<file path="src/rtl/addr_debounce_bank_if.sv">
// Shared address/read bus between a decoder (master) and debounce banks (slave).
interface addr_debounce_bank_if #(
    parameter int CHANNELS = 8,
    parameter int ADDR_W   = 3
);
    logic [ADDR_W-1:0]   aBus;
    logic                rd;
    logic [CHANNELS-1:0] out;
    logic [CHANNELS-1:0] changed;
    logic                sel;

    modport master (output aBus, output rd, input out, input changed, input sel);
    modport slave  (input aBus, input rd, output out, output changed, output sel);
endinterface

</file>
<file path="src/rtl/addr_debounce_bank.sv">
// Bank of complementary-contact switch debouncers with sticky change/fault flags,
// presented on a shared bus when the strapped address matches.
module addr_debounce_bank #(
    parameter int CHANNELS    = 8,
    parameter int ADDR_W      = 3,
    parameter int CNT_W       = 4,
    parameter int DEB_CYCLES  = 10,
    parameter int ADDR_INVERT = 1
) (
    input  logic                  clk,
    input  logic                  rst,
    input  logic [2*CHANNELS-1:0] in,
    input  logic [ADDR_W-1:0]     addr,
    output logic [CHANNELS-1:0]   fault,
    output logic                  irq,
    addr_debounce_bank_if.slave   bus
);
    localparam logic [CNT_W-1:0] DEB_LAST = CNT_W'(DEB_CYCLES - 1);

    logic [CHANNELS-1:0][CNT_W-1:0] cnt;
    logic [CHANNELS-1:0][CNT_W-1:0] cnt_nxt;
    logic [CHANNELS-1:0]            stable;
    logic [CHANNELS-1:0]            stable_nxt;
    logic [CHANNELS-1:0]            chg;
    logic [CHANNELS-1:0]            chg_pre;
    logic [CHANNELS-1:0]            chg_nxt;
    logic [CHANNELS-1:0]            fault_nxt;
    logic [CHANNELS-1:0]            acc;
    logic [CHANNELS-1:0]            fset;
    logic                           match;
    logic                           clr;

    assign match = (bus.aBus == ((ADDR_INVERT != 0) ? ~addr : addr));
    assign clr   = bus.rd & match;

    // Pair 00 is a contact in transit: everything holds. Pair 11 is illegal.
    always_comb begin
        cnt_nxt    = cnt;
        stable_nxt = stable;
        acc        = '0;
        fset       = '0;
        for (int i = 0; i < CHANNELS; i++) begin
            case ({in[2*i+1], in[2*i]})
                2'b11: begin
                    cnt_nxt[i] = '0;
                    fset[i]    = 1'b1;
                end
                2'b10, 2'b01: begin
                    if (in[2*i+1] == stable[i]) begin
                        cnt_nxt[i] = '0;
                    end else if (cnt[i] == DEB_LAST) begin
                        cnt_nxt[i]    = '0;
                        stable_nxt[i] = in[2*i+1];
                        acc[i]        = 1'b1;
                    end else begin
                        cnt_nxt[i] = cnt[i] + CNT_W'(1);
                    end
                end
                default: ;
            endcase
        end
    end

    // A read returns flags including same-edge events; new events survive the clear.
    assign chg_pre   = chg | acc;
    assign chg_nxt   = (clr ? '0 : chg) | acc;
    assign fault_nxt = (clr ? '0 : fault) | fset;

    always_ff @(posedge clk) begin
        if (rst) begin
            cnt         <= '0;
            stable      <= '0;
            chg         <= '0;
            fault       <= '0;
            irq         <= 1'b0;
            bus.sel     <= 1'b0;
            bus.out     <= '0;
            bus.changed <= '0;
        end else begin
            cnt         <= cnt_nxt;
            stable      <= stable_nxt;
            chg         <= chg_nxt;
            fault       <= fault_nxt;
            irq         <= |chg_nxt;
            bus.sel     <= match;
            bus.out     <= match ? stable_nxt : '0;
            bus.changed <= match ? chg_pre : '0;
        end
    end
endmodule

</file>
<file path="src/flat_wrapper.sv">
// flat-port wrapper written by rule: the top's interface ports become plain ports
module addr_debounce_bank_flat 
#(
    parameter int CHANNELS    = 8,
    parameter int ADDR_W      = 3,
    parameter int CNT_W       = 4,
    parameter int DEB_CYCLES  = 10,
    parameter int ADDR_INVERT = 1
)
  (clk, rst, in, addr, fault, irq, bus_aBus, bus_rd, bus_out, bus_changed, bus_sel);
  addr_debounce_bank_if #(.CHANNELS(CHANNELS), .ADDR_W(ADDR_W)) bus_i ();
  input  logic clk;
  input  logic rst;
  input  logic [2*CHANNELS-1:0] in;
  input  logic [ADDR_W-1:0] addr;
  output logic [CHANNELS-1:0] fault;
  output logic irq;
  input wire logic [$bits(bus_i.aBus)-1:0] bus_aBus;
  input wire logic [$bits(bus_i.rd)-1:0] bus_rd;
  output wire logic [$bits(bus_i.out)-1:0] bus_out;
  output wire logic [$bits(bus_i.changed)-1:0] bus_changed;
  output wire logic [$bits(bus_i.sel)-1:0] bus_sel;
  assign bus_i.aBus = bus_aBus;
  assign bus_i.rd = bus_rd;
  assign bus_out = bus_i.out;
  assign bus_changed = bus_i.changed;
  assign bus_sel = bus_i.sel;
  addr_debounce_bank #(.CHANNELS(CHANNELS), .ADDR_W(ADDR_W), .CNT_W(CNT_W), .DEB_CYCLES(DEB_CYCLES), .ADDR_INVERT(ADDR_INVERT)) u_core (.clk(clk), .rst(rst), .in(in), .addr(addr), .fault(fault), .irq(irq), .bus(bus_i));
endmodule
</file>
<file path="config.mk">
export PLATFORM = asap7
export DESIGN_NAME = addr_debounce_bank_flat
export DESIGN_NICKNAME = d
export VERILOG_FILES = /design/src/rtl/addr_debounce_bank_if.sv /design/src/rtl/addr_debounce_bank.sv /design/src/flat_wrapper.sv
export SDC_FILE = /design/constraint.sdc
export NUM_CORES = 1
export LEC_CHECK = 0
export CORE_UTILIZATION = 55
export CORNER = BC
export DETAILED_ROUTE_END_ITERATION = 8
export DONT_BUFFER_PORTS = 1
export GPL_TIMING_DRIVEN = 0
export PLACE_DENSITY_LB_ADDON = 0.08
export SETUP_SLACK_MARGIN = 2.0
export SLEW_MARGIN = 5
export SYNTH_ARGS = -nofsm -noshare
export SYNTH_HDL_FRONTEND = slang
export SYNTH_SLANG_ARGS = --single-unit
</file>
<file path="constraint.sdc">
# times in ps, capacitances in fF
create_clock -name clk -period 370 [get_ports clk]
set_input_delay 74 -clock clk [delete_from_list [all_inputs] [get_ports clk]]
set_output_delay 74 -clock clk [all_outputs]
set_load 2 [all_outputs]
</file>
==> reports/qor.txt, run 1 <==
syn_nets - 469
Power Dens Cells - 10,100 nW/µm²
Top Ports - 51
actual slew at the worst max-slew pin - 59.4 ps
final setup fails - 0
M3 wire length - 447 µm
Max Cap Viol - 0
Worst setup EP type - register
Via density - 6.89
Chip Width - 12.0 µm
Yosys top cell by area - DFFHQNx1
yosys warns - 1
DRC viols - 0
Cells after Synth - 444
Post-CTS Hold Buffers - 0
worst skew pair latency - 47 ps
CTS tree - built
cts bufs inserted - 9
Final Cycle Share - 0.477
outcome - finished clean
Die Footprint - 144 µm²
routed via count - 3,663
GRT Total Usage - 0.0803
GRT overflow - 0
post-route setup TNS - 0 ps
gpl congestion - 0.519
wire per inst - 1.78 µm
fmax - 5660 MHz
ys flop type - DFFHQNx1
Max IR drop VDD - 3160 µV
CORE AREA - 96.6 µm²
Clock Path Buffers - 2
Max FO, Critical Path - 9
RSZ-0062 raised after global routing - false
Core Rows - 36
Slew HR - 0.814
#FFs+latches synth - 74
Final nets - 480
largest net degree at the start of global routing - 13
Port Buffer Count - 0
final hold violations - 0
M2 WL - 381 µm
min Tclk post-route - 177 ps
first-pass GRT wire length - 1.52 mm
leakage dissipation - 37.3 nW
Final Util - 0.612
vias in the first global route - 3,432
Setup CP Type - in -> reg
Worst Clk Skew - 4.03 ps
DRT antenna net count - 0
H-tree Lvls - 3
Arr. time, crit path - 214 ps
Root Buffer - BUFx2
non-filler instance count after layout - 532
DR WL M4 - 79 µm
Layout area overhead - 7.16%
clock slew seen by the registers of the worst setup and hold paths - 25 ps
fraction of registers with async set/reset - 0
Mapped Area - 55.1 µm²
Worst EP required - 408 ps
CTS Sinks - 74
die span in y - 12.0 µm
Yosys cell types - 31
Pwr Total - 0.598 mW
Final Max Tran Viols - 0
placed cells - 516
largest cells by area after synthesis - DFFHQNx1, OA21x2, INVx1, NOR2x1, AND3x1
hpwl dp - 700 µm
ANT cells - 0
drt pass-1 iters - 4
Syn Area/Cell - 0.124 µm²
cts repair resizes - 0
share of cells above drive strength 1 - 0.302
post-CTS setup buffers - 0
starting density of the core - 0.571
Detailed Route Iter0 Violations - 92
final wirelength - 946 µm
type of the worst min-delay path - in -> reg
Critical Path Start Type - input port
post-synthesis sequential area ratio - 0.391
Synth top area share - 0.391
routing by layer:
layer	global-route usage	up-vias	share of wire
M2	0.179	1939	0.40
M7	0	-	0
M4	0.0266	38	0.084
M3	0.155	188	0.47
M1	-	1498	-
M6	0	0	0
M5	0.0328	0	0.040
kinds of logic (layout without fill, tap and decap cells):
family / Yosys count / count (layout) / share of synthesized area
compound gates: 110 / 110 / 0.221
xor+xnor: 22 / 22 / 0.0648
fa+ha+maj: 1 / 1 / 0.00238
buf+inv: 93 / 109 / 0.0843
flops: 74 / 74 / 0.391
simple gates: 144 / 144 / 0.236
cells in the mapped netlist (2+ instances only):
cell and instances:
XNOR2x1 2, AND3x1 30, AND4x1 6, OAI21x1 7, OAI22x1 3, OR3x1 17
BUFx2 10, XOR2x2 7, OR5x1 5, AO22x1 8, NOR2x1 32, XNOR2x2 12
NAND2x1 14, AOI21x1 9, OR4x1 8, AOI211x1 3, OA21x2 37, AO221x1 2
AO21x1 22, OA211x2 18, OR2x2 6, BUFx3 4, INVx1 77, DFFHQNx1 74
AND2x2 25
registers in the layout, summed over array words and instances, names as in the netlist:
signal / flops
u_core.cnt: 32
u_core.bus.changed: 8
u_core.bus.out: 8
u_core.chg: 8
u_core.fault: 8
u_core.stable: 8
u_core.bus.sel: 1
u_core.irq: 1
power by group:
part | switching (mW) | total (mW) | internal (mW)
clock network | 0.107 | 0.222 | 0.115
logic | 0.0330 | 0.0626 | 0.0296
registers | 0.00536 | 0.313 | 0.308
total | 0.146 | 0.598 | 0.452
metrics by stage:
step	hold WS, ps	worst slack, ps	cell area (µm²)
6_report	32.2	193	59.1
5_1_grt	27.4	190	59.1
4_1_cts	30.0	193	59.1
3_5_place_dp	39.4	138	57.2
3_3_place_gp	40.0	139	57.2
2_1_floorplan	37.6	159	55.1
critical path, stage by stage:
cell,delay (ps)
XOR2x2,18
AND3x1,12
BUFx2,23
NAND2x1,35
AO221x1,30
OA31x2,20
cell usage in the layout (no fill, tap or decap), drive strengths merged, types with 2 or more instances in the layout:
| cell type | instances |
|---|---|
| AND2 | 25 |
| AND3 | 30 |
| AND4 | 6 |
| AO21 | 22 |
| AO22 | 8 |
| AO221 | 2 |
| AOI21 | 9 |
| AOI211 | 3 |
| BUF | 29 |
| DFFHQN | 74 |
| INV | 80 |
| NAND2 | 14 |
| NOR2 | 32 |
| OA21 | 37 |
| OA211 | 18 |
| OAI21 | 7 |
| OAI22 | 3 |
| OR2 | 6 |
| OR3 | 17 |
| OR4 | 8 |
| OR5 | 5 |
| XNOR2 | 14 |
| XOR2 | 8 |
final cells by class:
cell class	instances	area, µm²
clock inverters	2	0.146
clock buffers	14	1.71
flip-flops and latches	74	21.6
fillers	513	37.5
inverters	78	3.43
well taps	72	2.10
plain buffers	15	1.22
multi-input cells	277	28.9
worst paths after layout:
path | from | cells after the start | slack (ps) | to
setup / recovery | bus_aBus[1] | 6 | 193 | u_core.irq
hold / removal | in[1] | 2 | 32 | u_core.cnt[1]
setup reg to reg | u_core.cnt[9] | 5 | 195 | u_core.irq
hold reg to reg | u_core.chg[1] | 1 | 38 | u_core.bus.changed[1]
(Power assumes the default switching activity.)
==> run 2, diff against run 1 <==
ABC_AREA = 1   (was unset)
clock period = 175 ps   (was 370 ps; I/O delays follow)
==> run 2 against run 1 <==
  * Utilization increased by 1.1 points
  * Worst setup slack got worse by 180 ps
  * Register-to-register slack got worse by 180 ps
  * Clock-buffer cell count increased by 1
  * Combinational power increased to 2.5 times the previous value
  * Largest power group unchanged
  * Critical path type is now reg -> reg
  * Highest routed layer unchanged
==> reports/qor.txt, run 2 <==
outcome - finished clean
Max Cap Viol - 0
Yosys top cell by area - DFFHQNx1
post-route setup TNS - 0 ps
Detailed Route Iter0 Violations - 55
Max FO, Critical Path - 4
final wirelength - 851 µm
Worst EP required - 209 ps
non-filler instance count after layout - 528
DRT antenna net count - 0
Commonest cells post-synth - INVx1, DFFHQNx1, NOR2x1
yosys warns - 1
RSZ-0062 raised after global routing - false
WHS - 4.49 ps
CORE AREA - 91.9 µm²
final setup fails - 0
wire per inst - 1.61 µm
#FFs+latches synth - 74
Arr. time, crit path - 199 ps
count leader, synth - INVx1
routed via count - 3,248
Power Dens Cells - 22,200 nW/µm²
Core Rows - 35
first-pass GRT wire length - 1.36 mm
footprint of the multi-input gates - 25.6 µm²
Top Ports - 51
Syn Area/Cell - 0.122 µm²
Reg2Reg Depth - 7
cts repair resizes - 0
Mapped Area - 52.4 µm²
final hold violations - 0
fmax - 6070 MHz
Via density - 6.15
Worst Clk Skew - 4.19 ps
ys flop type - DFFHQNx1
CTS tree - built
Clock Path Buffers - 2
worst r2r dst - u_core.irq
Pwr Total - 1.27 mW
largest net degree at the start of global routing - 12
Critical Path Start Type - register
starting density of the core - 0.570
gpl congestion - 0.508
CTS Sinks - 74
most frequent cells in the layout - INVx1, DFFHQNx1, NOR2x1, NAND2x1, BUFx2
fill count - 494
share of cells above drive strength 1 - 0.266
min setup slack post-route - 10.2 ps
FF+latch area - 21.6 µm²
post-synthesis sequential area ratio - 0.412
hpwl dp - 625 µm
actual slew at the worst max-slew pin - 43.8 ps
Largest register FFs - 32
hold_sp - in[13]
ANT cells - 0
Die Footprint - 138 µm²
type of the worst min-delay path - in -> reg
pre-CTS worst setup slack - 3.48 ps
Final nets - 479
Setup CP Type - reg -> reg
die span in y - 11.8 µm
Final Cycle Share - 0.942
fraction of registers with async set/reset - 0
cts bufs inserted - 9
hold depth - 3
drt pass-1 iters - 3
Synth top area share - 0.412
vias in the first global route - 3,140
commonest non-fill, non-tap cell in the layout - INVx1
Max IR drop VDD - 5990 µV
largest cells by area after synthesis - DFFHQNx1, NOR2x1, INVx1, NAND2x1, AO21x1
largest reg by FF count - u_core.cnt
R2R Setup Slk - 10 ps
GRT Total Usage - 0.0772
Port Buffer Count - 0
r2r startpoint - u_core.cnt[28]
syn_nets - 454
Slew HR - 0.863
GRT overflow - 0
Final Max Tran Viols - 0
H-tree Lvls - 3
Layout area overhead - 9.22%
Root Buffer - BUFx2
Worst Hold Endpoint - u_core.bus.out[6]
DRC viols - 0
clock slew seen by the registers of the worst setup and hold paths - 26 ps
Worst setup EP type - register
placed cells - 499
worst skew pair latency - 46 ps
Chip Width - 11.8 µm
Yosys cell types - 28
leakage dissipation - 36.3 nW
min Tclk post-route - 165 ps
Cells after Synth - 429
## run 2: cell types whose count changed after synthesis, sizes merged, moves of 6 or more
cell   before  now
XOR2        8   15
AND4        6   12
OA21       37   21
AND3       30   18
NAND2      14   33
NOR2       32   48
INV        78   95
OA211      18   11
OR3        17    3
AO22        8    0
## run 2: per-stage QoR
stage	utilization	area, µm²
finish	0.623	57.2
global route	0.623	57.2
CTS	0.615	56.5
detailed placement	0.592	54.4
global placement	0.592	54.4
floorplan	-	52.4
## run 2: how the worst max path moves through the flow
stage                   start             end  slack, ps  depth (start not counted)
3_3_place_gp              rst  u_core.cnt[26]          4                          5
2_1_floorplan     bus_aBus[1]      u_core.irq         17                          8
3_5_place_dp              rst  u_core.cnt[26]          3                          5
5_1_grt        u_core.cnt[28]      u_core.irq          4                          7
6_report       u_core.cnt[28]      u_core.irq         10                          7
4_1_cts        u_core.cnt[16]      u_core.irq          4                          7
## run 2: kinds of logic (layout without fill, tap and decap cells)
| logic type | Yosys count | count (layout) | share of synthesized area |
|---|---|---|---|
| XOR/XNOR | 26 | 26 | 0.0807 |
| AO/OA/AOI/OAI | 77 | 77 | 0.151 |
| AND/OR/NAND/NOR | 147 | 147 | 0.258 |
| flip-flops | 74 | 74 | 0.412 |
| buffers and inverters | 105 | 134 | 0.0986 |
## run 2: final cells by class
type	count	share of cell area
Tap cell	70	0.0357
Sequential cell	74	0.377
Multi-Input combinational cell	250	0.448
Inverter	95	0.0732
Buffer	10	0.0171
Clock buffer	15	0.0303
Timing Repair Buffer	14	0.0184
## run 2: power by group
group / switching (mW) / leakage (nW) / internal (mW)
clock network: 0.214 / 1.39 / 0.237
registers: 0.00999 / 12.1 / 0.652
logic: 0.0823 / 22.7 / 0.0757
## run 2: critical path, cell delays in order, from the launching register on
cell and delay [ps]:
DFFHQNx1 49, INVx1 13, AND4x1 31, AND2x2 19, AOI21x1 10, NAND2x1 12, NOR2x1 10, AOI21x1 8
## run 2: per-layer routing
layer / up-vias / track usage / wire length [µm]
M7: - / 0 / 0
M6: 0 / 0 / 0
M5: 0 / 0.0290 / 30
M4: 31 / 0.0286 / 62
M3: 118 / 0.148 / 392
M2: 1713 / 0.174 / 366
M1: 1386 / - / -
## run 2: what timing repair did
item                                    CTS  global route
endpoints found under the hold margin     5             5
endpoints found under the setup margin    0             1
hold buffers                              5             7
setup buffers                             0             2
==> run 3, diff against run 2 <==
CORE_UTILIZATION = 45   (was 55)
PLACE_DENSITY = 0.61   (was unset)
PLACE_DENSITY_LB_ADDON = unset   (was 0.08)
==> run 3 against run 2 <==
  * Hold slack got worse by 2.4 ps
  * Global-route usage is 1.1 points lower
  * Sequential share of layout area decreased by 0.058 points
  * Clock power is 3% lower
  * Register-to-register slack about the same
  * Maximum frequency down 0.31%
  * Clock-buffer cell count fell by 2
  * First-iteration DRC count is the same
  * Highest routed layer unchanged
  * Critical endpoint unchanged
  * Combinational power hardly changed
  * Utilization fell by 12 points
  * Flip-flop and latch count stayed put
  * Via count fell by 1.3%
  * Largest power group unchanged
==> reports/qor.txt, run 3 (same netlist as run 2, synthesis figures left out) <==
Final nets - 477
Power Dens Cells - 21,900 nW/µm²
GRT Total Usage - 0.0665
Worst EP required - 211 ps
Layout area overhead - 9.38%
clock slew seen by the registers of the worst setup and hold paths - 17 ps
actual slew at the worst max-slew pin - 44.2 ps
H-tree Lvls - 3
largest reg by FF count - u_core.cnt
GRT overflow - 0
Worst setup EP type - register
wire per inst - 1.61 µm
starting density of the core - 0.463
fmax - 6050 MHz
switching power - 0.321 mW
gpl congestion - 0.536
combinational share of power - 0.125
min Tclk post-route - 165 ps
RSZ-0062 raised after global routing - false
routed via count - 3,206
CORE AREA - 113 µm²
Worst Clk Skew - 2.83 ps
first-pass GRT wire length - 1.38 mm
Via density - 5.99
CP cell instances - INVx1 > AND4x2 > AND2x2 > AOI21x1 > NAND2x2 > NOR2x1 > AOI21x1
commonest non-fill, non-tap cell in the layout - INVx1
ANT cells - 0
Slew HR - 0.862
DRC viols - 0
Max FO, Critical Path - 4
switching part of the total - 0.256
Pwr Total - 1.26 mW
largest net degree at the start of global routing - 13
Final Util - 0.506
type of the worst min-delay path - in -> reg
Detailed Route Iter0 Violations - 55
final wirelength - 862 µm
drt pass-1 iters - 2
Core Rows - 39
Top Ports - 51
CTS Sinks - 74
Port Buffer Count - 0
final hold violations - 0
cts bufs inserted - 9
worst skew pair latency - 47 ps
share of cells above drive strength 1 - 0.267
worst path bufs/invs - 1
sequential share of power - 0.529
die span in y - 12.8 µm
Critical Path Start Type - register
Setup CP Type - reg -> reg
Arr. time, crit path - 201 ps
Critical Path Max Stage Delay - 44 ps
leakage dissipation - 36.2 nW
Chip Width - 12.8 µm
critical path's top delay family - simple AND/OR/NAND/NOR gates
Root Buffer - BUFx4
CP max-delay cell - DFFHQNx1
post-route setup TNS - 0 ps
Die Footprint - 164 µm²
Max IR drop VDD - 9870 µV
Largest register FFs - 32
Final Cycle Share - 0.945
Max Cap Viol - 0
DRT antenna net count - 0
outcome - finished clean
most frequent cells in the layout - INVx1, DFFHQNx1, NOR2x1, NAND2x1, AO21x1
clock network power share - 0.346
internal power - 0.936 mW
hpwl dp - 643 µm
WHS - 2.11 ps
Final Max Tran Viols - 0
vias in the first global route - 3,074
Clock Path Buffers - 2
final setup fails - 0
most frequent CP cell - AOI21x1
CTS tree - built
==> run 3: layout make-up <==
| cell class | count | area (µm²) |
|---|---|---|
| sequential | 74 | 21.6 |
| tap | 78 | 2.27 |
| clock buffer | 13 | 1.46 |
| fill | 600 | 55.9 |
| multi-input combinational | 250 | 25.6 |
| buffer | 10 | 0.977 |
| timing repair buffer | 12 | 0.919 |
| clock inverter | 3 | 0.248 |
| inverter | 95 | 4.18 |
==> run 3: power by group through the flow <==
stage / registers [mW] / clock network (mW) / logic (mW)
floorplan: 0.687 / 0 / 0.136
global placement: 0.688 / 0 / 0.149
detailed placement: 0.688 / 0 / 0.149
CTS: 0.665 / 0.442 / 0.153
global route: 0.664 / 0.461 / 0.165
finish: 0.664 / 0.435 / 0.157
==> run 3: final timing paths <==
kind,slack [ps],endpoint,from,cells after the start
worst max register to register,10,u_core.irq,u_core.cnt[20],7
worst max-delay path,10,u_core.irq,u_core.cnt[20],7
worst min register to register,46,u_core.bus.changed[7],u_core.chg[7],2
worst min-delay path,2,u_core.fault[6],in[13],2
==> run 3: per-layer routing <==
layer / share of wire / global-route usage / vias to the layer above / routed length [µm]
M3: 0.45 / 0.126 / 134 / 391
M1: - / - / 1379 / -
M5: 0.045 / 0.0309 / 0 / 39
M6: 0 / 0 / 0 / 0
M2: 0.43 / 0.146 / 1655 / 368
M4: 0.072 / 0.0253 / 38 / 62
M7: 0 / 0 / - / 0
==> run 3: stage by stage <==
stage | cell area, µm² | setup slack [ps] | instances
floorplan | 52.4 | 16.8 | 429
global placement | 54.6 | 0.686 | 507
detailed placement | 54.6 | -0.558 | 507
CTS | 56.8 | 7.49 | 529
global route | 57.3 | 2.56 | 535
finish | 57.3 | 9.68 | 535
==> run 3: repair_timing <==
item / in CTS / in global routing
setup endpoints to repair: 0 / 1
gates resized for setup: 0 / 1
setup buffers: 0 / 3
hold endpoints to repair: 7 / 4
hold buffers: 6 / 3
